[config.mk]
export PLATFORM = asap7
export DESIGN_NAME = rd_arbiter
export DESIGN_NICKNAME = d
export VERILOG_FILES = /design/src/rtl/rd_arbiter_pkg.sv /design/src/rtl/rd_arbiter_rr_pick.sv /design/src/rtl/rd_arbiter.sv
export SDC_FILE = /design/constraint.sdc
export NUM_CORES = 1
export LEC_CHECK = 0
export ABC_AREA = 0
export BUFFER_PORTS_ARGS = -buffer_cell BUFx2_ASAP7_75t_R
export CAP_MARGIN = 5
export CORE_AREA = 1 1 8.3 9.9
export CORNER = BC
export CTS_CLUSTER_SIZE = 16
export DETAILED_ROUTE_END_ITERATION = 10
export DIE_AREA = 0 0 9.3 10.9
export SYNTH_ARGS = -nofsm -noshare
export SYNTH_HDL_FRONTEND = slang
export SYNTH_HIERARCHICAL = 1
export SYNTH_MINIMUM_KEEP_SIZE = 0
export SYNTH_SLANG_ARGS = --single-unit
[constraint.sdc]
# times in ps, capacitances in fF
create_clock -name sys_clk -period 190 [get_ports sys_clk]
set_input_delay 19 -clock sys_clk [delete_from_list [all_inputs] [get_ports sys_clk]]
set_output_delay 19 -clock sys_clk [all_outputs]
set_load 1 [all_outputs]
[src/rtl/rd_arbiter_pkg.sv]
// Shared definitions for the read-channel arbiter.
// Holds the tenure FSM encoding, the default arbiter sizing and the counter widths.
package rd_arbiter_pkg;

  // Tenure FSM encoding
  typedef enum logic [1:0] {
    StIdle    = 2'd0,
    StBusy    = 2'd1,
    StDrain   = 2'd2,
    StRelease = 2'd3
  } rd_state_e;

  // Default sizing
  localparam int unsigned NumMDefault      = 4;
  localparam int unsigned MaxOutsDefault   = 4;
  localparam int unsigned MaxBurstsDefault = 8;

  // Counter widths: out_cnt must hold MaxOuts, burst_cnt must hold MaxBursts
  localparam int unsigned OutCntW   = 3;
  localparam int unsigned BurstCntW = 4;

endpackage

[src/rtl/rd_arbiter_rr_pick.sv]
// Round-robin priority select.
// Combinational: returns the first set request bit at or above ptr, wrapping past
// NUM_REQ-1 back to 0.
//   req  in   NUM_REQ  request vector
//   ptr  in   IDX_W    highest-priority position
//   gnt  out  NUM_REQ  one-hot selection, all-zero when req is zero
//   idx  out  IDX_W    binary index of the selection, 0 when req is zero
module rr_pick #(
  parameter int unsigned NUM_REQ = 4,
  parameter int unsigned IDX_W   = 2
) (
  input  logic [NUM_REQ-1:0] req,
  input  logic [IDX_W-1:0]   ptr,
  output logic [NUM_REQ-1:0] gnt,
  output logic [IDX_W-1:0]   idx
);

  always_comb begin
    logic        found;
    int unsigned pos;
    gnt   = '0;
    idx   = '0;
    found = 1'b0;
    pos   = 0;
    for (int unsigned off = 0; off < NUM_REQ; off++) begin
      pos = (32'(ptr) + off) % NUM_REQ;
      if (!found && req[pos[IDX_W-1:0]]) begin
        found                 = 1'b1;
        gnt[pos[IDX_W-1:0]]   = 1'b1;
        idx                   = pos[IDX_W-1:0];
      end
    end
  end

endmodule

[src/rtl/rd_arbiter.sv]
// Read-channel request arbiter.
// Grants one master by round robin, holds the grant while its reads are outstanding,
// and pulses rd_state_refre at the end of the tenure to clear the downstream address
// register stage.
//   sys_clk, sys_rstn   clock, asynchronous active-low reset
//   s_arvalid           per-master AR valid
//   m_arready           AR ready from the selected slave
//   s_rready            R ready of the granted master
//   m_rvalid, m_rlast   R valid/last from the selected slave
//   rd_reg_flag         downstream stage already has more than one burst outstanding
//   rd_grant            one-hot grant (zero when idle)
//   rd_grant_idx        binary index of the grant
//   rd_grant_vld        grant active
//   ar_gate             lets the granted s_arvalid through to the slave
//   rd_state_refre      one-cycle end-of-tenure pulse
module rd_arbiter
  import rd_arbiter_pkg::*;
#(
  parameter int unsigned NUM_M      = NumMDefault,
  parameter int unsigned IDX_W      = 2,
  parameter int unsigned MAX_OUTS   = MaxOutsDefault,
  parameter int unsigned MAX_BURSTS = MaxBurstsDefault
) (
  input  logic             sys_clk,
  input  logic             sys_rstn,
  input  logic [NUM_M-1:0] s_arvalid,
  input  logic             m_arready,
  input  logic             s_rready,
  input  logic             m_rvalid,
  input  logic             m_rlast,
  input  logic             rd_reg_flag,
  output logic [NUM_M-1:0] rd_grant,
  output logic [IDX_W-1:0] rd_grant_idx,
  output logic             rd_grant_vld,
  output logic             ar_gate,
  output logic             rd_state_refre
);

  localparam logic [OutCntW-1:0]   MaxOutsC   = OutCntW'(MAX_OUTS);
  localparam logic [BurstCntW-1:0] MaxBurstsC = BurstCntW'(MAX_BURSTS);
  localparam logic [IDX_W-1:0]     LastIdx    = IDX_W'(NUM_M - 1);

  rd_state_e             state_q;
  logic [OutCntW-1:0]    out_cnt_q, out_cnt_d;
  logic [BurstCntW-1:0]  burst_cnt_q, burst_cnt_d;
  logic [IDX_W-1:0]      rr_ptr_q;

  logic [NUM_M-1:0]      pick_gnt;
  logic [IDX_W-1:0]      pick_idx;
  logic                  ar_hs, r_done, r_dec, tenure_end;

  rr_pick #(
    .NUM_REQ (NUM_M),
    .IDX_W   (IDX_W)
  ) u_rr_pick (
    .req (s_arvalid),
    .ptr (rr_ptr_q),
    .gnt (pick_gnt),
    .idx (pick_idx)
  );

  always_comb begin
    ar_gate = (state_q == StBusy) & ~rd_reg_flag & (out_cnt_q < MaxOutsC) &
              (burst_cnt_q < MaxBurstsC);
    ar_hs   = s_arvalid[rd_grant_idx] & ar_gate & m_arready & rd_grant_vld;
    r_done  = m_rvalid & s_rready & m_rlast & rd_grant_vld;
    // An rlast with nothing outstanding is a protocol error; never underflow.
    r_dec   = r_done & (out_cnt_q != '0);

    out_cnt_d = out_cnt_q;
    if (ar_hs && !r_dec) begin
      if (out_cnt_q != MaxOutsC) out_cnt_d = out_cnt_q + 1'b1;
    end else if (!ar_hs && r_dec) begin
      out_cnt_d = out_cnt_q - 1'b1;
    end

    burst_cnt_d = burst_cnt_q;
    if (ar_hs && (burst_cnt_q != MaxBurstsC)) burst_cnt_d = burst_cnt_q + 1'b1;

    // Master stopped requesting, or it has used up its fairness budget.
    tenure_end = ~s_arvalid[rd_grant_idx] | (burst_cnt_q == MaxBurstsC);
  end

  always_ff @(posedge sys_clk or negedge sys_rstn) begin
    if (!sys_rstn) begin
      state_q        <= StIdle;
      rr_ptr_q       <= '0;
      out_cnt_q      <= '0;
      burst_cnt_q    <= '0;
      rd_grant       <= '0;
      rd_grant_idx   <= '0;
      rd_grant_vld   <= 1'b0;
      rd_state_refre <= 1'b0;
    end else begin
      case (state_q)
        StIdle: begin
          if (|s_arvalid) begin
            rd_grant     <= pick_gnt;
            rd_grant_idx <= pick_idx;
            rd_grant_vld <= 1'b1;
            out_cnt_q    <= '0;
            burst_cnt_q  <= '0;
            state_q      <= StBusy;
          end
        end
        StBusy: begin
          out_cnt_q   <= out_cnt_d;
          burst_cnt_q <= burst_cnt_d;
          if (tenure_end) begin
            if (out_cnt_d == '0) begin
              state_q        <= StRelease;
              rd_state_refre <= 1'b1;
            end else begin
              state_q <= StDrain;
            end
          end
        end
        StDrain: begin
          out_cnt_q <= out_cnt_d;
          if (out_cnt_d == '0) begin
            state_q        <= StRelease;
            rd_state_refre <= 1'b1;
          end
        end
        StRelease: begin
          rd_state_refre <= 1'b0;
          rd_grant       <= '0;
          rd_grant_idx   <= '0;
          rd_grant_vld   <= 1'b0;
          rr_ptr_q       <= (rd_grant_idx == LastIdx) ? '0 : rd_grant_idx + 1'b1;
          state_q        <= StIdle;
        end
        default: state_q <= StIdle;
      endcase
    end
  end

  // R completion with no read outstanding.
  a_no_r_underflow : assert property (@(posedge sys_clk) disable iff (!sys_rstn)
    !(r_done && (out_cnt_q == '0)));

  // Grant vector always matches the index/valid pair.
  a_grant_onehot : assert property (@(posedge sys_clk) disable iff (!sys_rstn)
    rd_grant == (rd_grant_vld ? (NUM_M'(1) << rd_grant_idx) : '0));

endmodule

---- After elaboration in Yosys (flattened, before gate mapping) ----
Cells that the tools add are included.
word-level totals
  bits in registers ....................... 19
  bits of input ports ..................... 11
cells by class
  equality and inequality tests ........... 11
  add/sub/neg operators ................... 7
  reductions and logical operators ........ 29
  bitwise gates (word level) .............. 16
  multiplexer cells ....................... 52
  magnitude comparators ................... 11
operators by type and width
  operator               number
  $mux W4                7
  $mux W2                9
  $mux W1                16
  $pmux W4 S2            2
  $lt A2 B3 Y1 const B   5
  $mux W3                4
  $or A4 B4 Y4           3
  $and A1 B1 Y1          10
  $bmux W1 S2            5
  $logic_and A1 B1 Y1    10
  $demux W1 S2           4
  $ge A2 B1 Y1 const B   4
  $pmux W2 S4            1
  $eq A2 B2 Y1 const B   3
  $ne A2 B2 Y1 const B   3
  $pmux W3 S2            1
  $reduce_and A2 Y1      3
  $reduce_and A3 Y1      2
  $reduce_bool A2 Y1     3
  $reduce_bool A3 Y1     2
  $logic_not A1 Y1       5
  $add A2 B1 Y2 const B  2
  $add A2 B2 Y2 const B  2
  $add A4 B1 Y4 const B  1
  other kinds (18)       19

---- Depth between registers and ports, before layout ----
Gate-level depths: netlist of run 1.
  word-level depth ........................ 15
  depth in mapped cells ................... 8
  gate-level depth less buffers ........... 6

---- Cells and area by module ----
Netlist of run 1, hierarchy kept.
modules (own cells, without submodules)
  module      cells an instance  times used  area each (um2)  seq. area each (um2)
  rd_arbiter  129                1           17.715           7.203
  rr_pick     31                 1           2.887            0.000

---- Worst setup path before layout of run 1 ----
OpenSTA, ideal clock, no wires.
  path type ............................... register to register
  start point ............................. reg state_q[1]
  end point ............................... reg out_cnt_q[2]
  arrival ................................. 187.0 ps
  stages on the path, launching flop included .. 9
  data required time ...................... 174.5 ps
  path slack .............................. -12.4 ps
  path through ............................ DFFASRHQNx1 BUFx6f INVx4 OR4x1 OR4x2 BUFx6f AND3x2 OA22x2 OAI22x1
between the ends
  cells in the longest elaborated chain, start to end .. 12
ends and longest elaborated chain
  what                        RTL line                            text
  from (decl)                 rd_arbiter.sv:43                    rd_state_e state_q;
  from (signal assigned)      rd_arbiter.sv:86                    state_q <= StIdle;
  from (signal assigned)      rd_arbiter.sv:103                   state_q <= StBusy;
  from (signal assigned)      rd_arbiter.sv:111                   state_q <= StRelease;
  $eq A2 B1 Y1                rd_arbiter.sv:63, rd_arbiter.sv:95
  $and A1 B1 Y1 (3 in a row)  rd_arbiter.sv:63                    ar_gate = (state_q == StBusy) & ~rd_reg_flag & (out_cnt_q < MaxOutsC) &
  $and A1 B1 Y1 (3 in a row)  rd_arbiter.sv:65                    ar_hs = s_arvalid[rd_grant_idx] & ar_gate & m_arready & rd_grant_vld;
  $logic_not A1 Y1            rd_arbiter.sv:73                    end else if (!ar_hs && r_dec) begin
  $logic_and A1 B1 Y1         rd_arbiter.sv:73
  $mux W3                     rd_arbiter.sv:73
  $mux W3                     rd_arbiter.sv:71                    if (ar_hs && !r_dec) begin
  $pmux W3 S2                 rd_arbiter.sv:95                    case (state_q)
  to (signal assigned)        rd_arbiter.sv:107                   out_cnt_q <= out_cnt_d;
  to (signal assigned)        rd_arbiter.sv:119                   out_cnt_q <= out_cnt_d;
  to (decl)                   rd_arbiter.sv:44                    logic [OutCntW-1:0] out_cnt_q, out_cnt_d;
Parallel ways exist; a longest one is shown, timed or not.
A chain may end at the register's enable or synchronous reset.

---- Worst setup path in the final report of run 1 ----
  start point ............................. reg rd_grant_idx[0]
  end point ............................... reg out_cnt_q[2]
between the ends
  cells in the longest elaborated chain, start to end .. 10
ends and longest elaborated chain
  what                             RTL line          text
  from (decl)                      rd_arbiter.sv:33  output logic [IDX_W-1:0] rd_grant_idx,
  from (signal assigned)           rd_arbiter.sv:99  rd_grant_idx <= pick_idx;
  $bmux W1 S2 *                    rd_arbiter.sv:65
  $mux W1 (not written as such) *  rd_arbiter.sv:65
  $and A1 B1 Y1 * (3 in a row)     rd_arbiter.sv:65
  $logic_not A1 Y1                 rd_arbiter.sv:73
  $logic_and A1 B1 Y1              rd_arbiter.sv:73
  $mux W3                          rd_arbiter.sv:73
  $mux W3 *                        rd_arbiter.sv:71
  $pmux W3 S2 *                    rd_arbiter.sv:95
Mark *: on every way between the ends. The rest lies on a longest branch, timed or not. The select of a mux whose other input is x is not followed.

==> results.cfg, run 1 <==
[routing]
detail_route.drc_violations = 0
wl_m4_microns = 18
ant_nets = 0
route.detailed.wl_per_inst_microns = 1.41
route.detailed.vias_per_inst = 5.68
initialDrtViolationCount = 19
wl_microns = 395
m2_length_microns = 163
first_pass_iters = 2
m3RoutedLength_microns = 205
routed-via-count = 1590

[sta]
period_share = 1.04
setup_repair_after_global_routing_missed_its_margin = yes
holdWs_ps = -0.368
final_critical_path_setup_slack_ps = -7.04
slew_viol_final = 0
worst_slew_margin_rel = 0.781
final_period_minus_worst_setup_slack_ps = 197
timing.clock.skew_ps = 2.83
final-setup-viol-count = 7
timing.final.hold_violations = 2
maxClockFrequency_ghz = 5.08
timing_worst_slew_pin_value_ps = 69.9

[power]
power_per_cell_area_mw_per_mm2 = 47100
netSwitchingFraction = 0.414
pwr-share-seq = 0.240
net-switching-power_mw = 0.513
power.static_leakage_nw = 13.8
vdd_drop_max_mv = 9.36
combPwrFrac = 0.672
power_report.internal_total_mw = 0.726
relative_contribution_of_the_clock_network_to_total_power = 0.088
report.power.total_mw = 1.24

[floorplanning]
floorplan.die_area_sq_um = 101
initial_utilization = 0.330
core_sq_um = 62.5
pin_count = 20
site_rows = 32
die_y_microns = 10.9
die_width_microns = 9.30

[synthesis]
post_synth.cell_area_avg_sq_um = 0.129
synth_seq_cells = 19
synthesis.area_sq_um = 20.6
synthesized_instance_count = 160
synth.yosys.warnings = 33
synth-seq-area-share = 0.350
netlist-cell-type-count = 36

[layout]
finalInstanceArea_sq_um = 26.3
filler_instances = 366
final_layout_size_suffix_gt1_frac = 0.398
seq_area_sq_um = 7.20
multi_input_comb_area_sq_um = 11.1
inserted_diodes = 0
fin_nets = 228
final_core_density = 0.421
area_growth_syn_to_layout_pct = 27.8

[cts]
clkLatencyLatePin_ps = 35
cts-root-buf = BUFx2_ASAP7_75t_R
cts-root-to-sink-buffers = 2
cts_tree = done
clock_slew_at_reported_path_ffs_ps = 27
number_of_sinks_handled_by_clock_tree_synthesis = 19
numCtsBuffers = 3
htree_num_levels = 1

[worst_setup_path]
setup.worst_path.start_class = register
critical_path_required_ps = 214
r2r_start = rd_grant_idx[0]
critical_path.startpoint = rd_grant_idx[0]
endpoint_kind = register
critical_path_class = reg -> reg
worst-path-max-fanout = 7
cp_data_arrival_time_ps = 221

[grt]
grt_use_total = 0.0491
gr-total-overflow = 0
grt_max_degree = 20
grt_first_pass_wirelength_microns = 663
grt_pass1_vias = 1468

[place]
place_congestion = 0.533
post_dp_cell_area_sq_um = 25.5
placement.io_buffers = 19
dp_hpwl_microns = 305

[worst_hold_path]
worstHoldPathType = in -> async

[run_status]
violations = hold timing, setup timing
run_status = finished, violations left

[flow_run]
drv.max_cap_violation_count = 0
final cells by class:
type | count | area share
repair buffers | 42 | 0.133
tie cells | 19 | 0.0316
well taps | 64 | 0.0709
clock buffers | 4 | 0.0172
multi-input cells | 105 | 0.423
inverters | 27 | 0.0509
flip-flops and latches | 19 | 0.274
Yosys cell counts:
cell | number | share of area
AO21x1_ASAP7_75t_R | 15 | 0.064
OR4x1_ASAP7_75t_R | 3 | 0.015
AND4x1_ASAP7_75t_R | 3 | 0.015
INVx3_ASAP7_75t_R | 1 | 0.0035
INVx4_ASAP7_75t_R | 1 | 0.0042
NAND2x2_ASAP7_75t_R | 1 | 0.0071
AO221x1_ASAP7_75t_R | 1 | 0.0071
AO22x1_ASAP7_75t_R | 1 | 0.0064
OA211x2_ASAP7_75t_R | 5 | 0.028
AND3x1_ASAP7_75t_R | 3 | 0.013
OAI21x1_ASAP7_75t_R | 12 | 0.068
AOI211x1_ASAP7_75t_R | 1 | 0.0085
NOR2x1_ASAP7_75t_R | 8 | 0.034
TIEHIx1_ASAP7_75t_R | 1 | 0.0021
OA22x2_ASAP7_75t_R | 2 | 0.014
AOI21x1_ASAP7_75t_R | 4 | 0.023
OR3x1_ASAP7_75t_R | 6 | 0.025
OR4x2_ASAP7_75t_R | 1 | 0.0057
INVx5_ASAP7_75t_R | 1 | 0.0050
INVx1_ASAP7_75t_R | 22 | 0.047
NAND2x1_ASAP7_75t_R | 9 | 0.038
AO32x1_ASAP7_75t_R | 1 | 0.0057
DFFASRHQNx1_ASAP7_75t_R | 19 | 0.35
OA21x2_ASAP7_75t_R | 14 | 0.069
BUFx4f_ASAP7_75t_R | 1 | 0.0057
AND2x2_ASAP7_75t_R | 3 | 0.013
OAI22x1_ASAP7_75t_R | 3 | 0.021
AND4x2_ASAP7_75t_R | 1 | 0.0057
AND2x4_ASAP7_75t_R | 1 | 0.0071
XNOR2x2_ASAP7_75t_R | 2 | 0.016
BUFx6f_ASAP7_75t_R | 5 | 0.035
XNOR2x1_ASAP7_75t_R | 1 | 0.0085
INVx2_ASAP7_75t_R | 2 | 0.0057
OR2x2_ASAP7_75t_R | 3 | 0.013
BUFx2_ASAP7_75t_R | 2 | 0.0071
AND3x2_ASAP7_75t_R | 1 | 0.0050
through the flow:
| step | TNS (ps) | hold slack, ps | worst slack, ps | std cells |
|---|---|---|---|---|
| after detailed placement | -27.7 | 29.0 | -6.90 | 273 |
| after global routing | -60.4 | 0.216 | -11.5 | 280 |
| after CTS | -39.9 | 0.304 | -7.59 | 279 |
| after global placement | -23.1 | 29.0 | -6.18 | 273 |
| after floorplan | -44.7 | 2.10 | -12.4 | 178 |
| final | -31.1 | -0.368 | -7.04 | 280 |
worst paths after layout:
check,to,slack [ps],cells after the start
worst min-delay path,out_cnt_q[1],-0.4,2
worst min register to register,rd_state_refre,40,1
worst max-delay path,out_cnt_q[2],-7,6
max in group asynchronous,rd_grant[1],175,2
min in group sys_clk,rd_grant_idx[1],21,4
worst max register to register,out_cnt_q[2],-7,6
power groups by stage:
stage / logic (mW) / clock network, mW / registers (mW)
final: 0.832 / 0.109 / 0.298
after global routing: 0.872 / 0.113 / 0.304
after CTS: 0.828 / 0.110 / 0.299
after detailed placement: 0.813 / 0 / 0.304
after global placement: 0.811 / 0 / 0.303
after floorplan: 0.667 / 0 / 0.298
sequential cells by signal, summed over array words and instances, names as in the netlist:
| signal | count |
|---|---|
| burst_cnt_q | 4 |
| out_cnt_q | 3 |
| rd_grant | 4 |
| rd_grant_idx | 2 |
| rd_grant_vld | 1 |
| rd_state_refre | 1 |
| rr_ptr_q | 2 |
| state_q | 2 |
per-layer routing:
metal / vias to the layer above / GRT usage / share of wire
M3: 41 / 0.0993 / 0.52
M7: - / 0 / 0
M4: 9 / 0.0133 / 0.046
M6: 0 / 0 / 0
M1: 635 / - / -
M5: 0 / 0.0127 / 0.018
M2: 905 / 0.113 / 0.41
logic make-up (layout without fill, tap and decap cells):
group | count (synthesis) | count (layout) | synth area share
compound gates | 59 | 59 | 0.315
simple gates | 43 | 43 | 0.196
buf+inv | 35 | 73 | 0.113
xor+xnor | 3 | 3 | 0.0241
other cells | 1 | 19 | 0.00212
flops | 19 | 19 | 0.350
worst max-delay path, stage by stage (launching register included):
cell and delay (ps):
DFFASRHQNx1_ASAP7_75t_R 59, NAND2x1_ASAP7_75t_R 8, OA211x2_ASAP7_75t_R 27, OR4x2_ASAP7_75t_R 43, OA21x2_ASAP7_75t_R 21, OA22x2_ASAP7_75t_R 18
OAI22x1_ASAP7_75t_R 10
cell usage in the layout, fill, tap and decap left out, types with 4 or more instances in the layout:
cell                     count
TIEHIx1_ASAP7_75t_R         19
OA211x2_ASAP7_75t_R          5
BUFx2_ASAP7_75t_R           23
BUFx3_ASAP7_75t_R           20
OAI21x1_ASAP7_75t_R         12
OA21x2_ASAP7_75t_R          14
OR3x1_ASAP7_75t_R            6
NAND2x1_ASAP7_75t_R          9
AO21x1_ASAP7_75t_R          15
INVx1_ASAP7_75t_R           22
NOR2x1_ASAP7_75t_R           7
DFFASRHQNx1_ASAP7_75t_R     19
AOI21x1_ASAP7_75t_R          4
what timing repair did:
action,CTS,global route
hold buffers,1,0
pin swaps,7,4
setup buffers,1,1
gates cloned,0,0
hold endpoints to repair,19,0
endpoints found under the setup margin,8,8
gates resized for setup,2,2
Power figures use the tool's default switching activity.
==> run 2: changes to the inputs <==
--- a/config.mk
+++ b/config.mk
@@ -13,6 +13,7 @@
 export CTS_CLUSTER_SIZE = 16
 export DETAILED_ROUTE_END_ITERATION = 10
 export DIE_AREA = 0 0 9.3 10.9
+export PLACE_DENSITY_LB_ADDON = 0.15
 export SYNTH_ARGS = -nofsm -noshare
 export SYNTH_HDL_FRONTEND = slang
 export SYNTH_HIERARCHICAL = 1
==> results.cfg, run 2 (same netlist as run 1, synthesis figures left out) <==
[grt]
grt_pass1_vias = 1556
gr-total-overflow = 0
grt_first_pass_wirelength_microns = 715
grt_max_degree = 20
grt_use_total = 0.0539

[sta]
slew_viol_final = 0
timing.final.hold_violations = 0
final-setup-viol-count = 5
period_share = 1.03
worst_slew_margin_rel = 0.739
setup_repair_after_global_routing_missed_its_margin = yes
timing.clock.skew_ps = 3.57
timing_worst_slew_pin_value_ps = 83.6
final_critical_path_setup_slack_ps = -5.85
final_period_minus_worst_setup_slack_ps = 196
maxClockFrequency_ghz = 5.11
holdWs_ps = 11.7

[layout]
fin_nets = 232
finalInstanceArea_sq_um = 26.4
finish.cell_count_without_fillers = 284
commonest_non_fill_non_tap_cell_in_the_layout = BUFx2_ASAP7_75t_R
final_layout_size_suffix_gt1_frac = 0.405
leading_cell_types_in_the_layout_fill_and_taps_excluded = 25 x BUFx2_ASAP7_75t_R, 24 x BUFx3_ASAP7_75t_R, 22 x INVx1_ASAP7_75t_R
area_growth_syn_to_layout_pct = 28.1
inserted_diodes = 0
largest_registers = burst_cnt_q: 4 flops, rd_grant: 4 flops, out_cnt_q: 3 flops
final_core_density = 0.422

[power]
report.power.total_mw = 1.22
power_per_cell_area_mw_per_mm2 = 46300
power.static_leakage_nw = 13.7
vdd_drop_max_mv = 8.29

[cts]
numCtsBuffers = 3
clock_slew_at_reported_path_ffs_ps = 27
number_of_sinks_handled_by_clock_tree_synthesis = 19
cts-root-buf = BUFx2_ASAP7_75t_R
clkLatencyLatePin_ps = 35
htree_num_levels = 1
cts-root-to-sink-buffers = 2
cts_tree = done

[floorplanning]
die_width_microns = 9.30
floorplan.die_area_sq_um = 101
site_rows = 32
initial_utilization = 0.330
pin_count = 20
die_y_microns = 10.9
core_sq_um = 62.5

[place]
placedCellCount = 275
place_congestion = 0.510
dp_hpwl_microns = 344
placement.io_buffers = 19
post_dp_cell_area_sq_um = 25.6

[worst_setup_path]
worst-path-max-fanout = 7
critical_path_required_ps = 213
endpoint_kind = register
cp_data_arrival_time_ps = 218
critical_path_class = reg -> reg
setup.worst_path.start_class = register
timing.critical_path.slowest_cell_delay_ps = 56
cp_cell_sequence = NAND2x1, OA211x2, OR4x2, BUFx3, OAI21x1, OA21x2
critical_path.slowest_cell = DFFASRHQNx1_ASAP7_75t_R

[routing]
route.detailed.vias_per_inst = 5.74
first_pass_iters = 3
route.detailed.wl_per_inst_microns = 1.53
ant_nets = 0
detail_route.drc_violations = 0
routed-via-count = 1629
wl_microns = 435
initialDrtViolationCount = 16

[worst_hold_path]
worstHoldPathType = in -> async

[flow_run]
drv.max_cap_violation_count = 0

[run_status]
violations = setup timing
run_status = finished, violations left
==> run 2: cell count changes in the layout (fill, tap and decap cells not counted), sizes merged <==
cell  delta
BUF      +4
==> run 2: power by group <==
part	leakage (nW)	total [mW]	internal (mW)	switching [mW]
logic	11.4	0.845	0.438	0.407
registers	2.15	0.299	0.238	0.0607
clock network	0.174	0.0776	0.0282	0.0494
==> run 2: cell type report <==
class | count | area (sq um)
Inverter | 27 | 1.34
Tie cell | 19 | 0.831
Tap cell | 64 | 1.87
Sequential cell | 19 | 7.20
Timing Repair Buffer | 46 | 3.78
Multi-Input combinational cell | 105 | 11.1
Clock buffer | 4 | 0.292
Fill cell | 347 | 36.1
==> run 2: final timing paths <==
| path | start | end | slack, ps | cells after the start |
|---|---|---|---|---|
| min in group sys_clk | s_arvalid[3] | rd_grant_idx[1] | 20 | 4 |
| setup reg to reg | rd_grant_idx[0] | burst_cnt_q[1] | -6 | 6 |
| setup / recovery | rd_grant_idx[0] | burst_cnt_q[1] | -6 | 6 |
| max in group asynchronous | sys_rstn | rr_ptr_q[1] | 163 | 3 |
| hold reg to reg | rd_state_refre | rd_state_refre | 39 | 1 |
| hold / removal | sys_rstn | out_cnt_q[2] | 12 | 3 |
==> run 2: critical path: cells and delay by family (launching register included) <==
| kind | cells | cell delay [ps] |
|---|---|---|
| AOI/OAI and AO/OA | 3 | 54 |
| and+or+nand+nor | 2 | 50 |
| DFF | 1 | 56 |
| buffers and inverters | 1 | 23 |
==> run 2: what timing repair did <==
item	in CTS	in global routing
setup endpoints to repair	7	8
hold endpoints to repair	19	2
resized for setup	0	1
hold buffers	1	1
setup buffers	2	1
pin swaps	3	2
==> run 2: layer usage <==
layer | wire [microns] | global-route usage
M5 | 8 | 0.0176
M7 | 0 | 0
M4 | 20 | 0.00845
M2 | 169 | 0.114
M3 | 237 | 0.120
M6 | 0 | 0
==> run 2: metrics by stage <==
stage | setup TNS (ps) | worst slack [ps]
5_1_grt | -61.2 | -11.2
6_report | -22.0 | -5.85
3_5_place_dp | -18.5 | -5.81
2_1_floorplan | -44.7 | -12.4
3_3_place_gp | -5.57 | -2.66
4_1_cts | -22.3 | -5.85
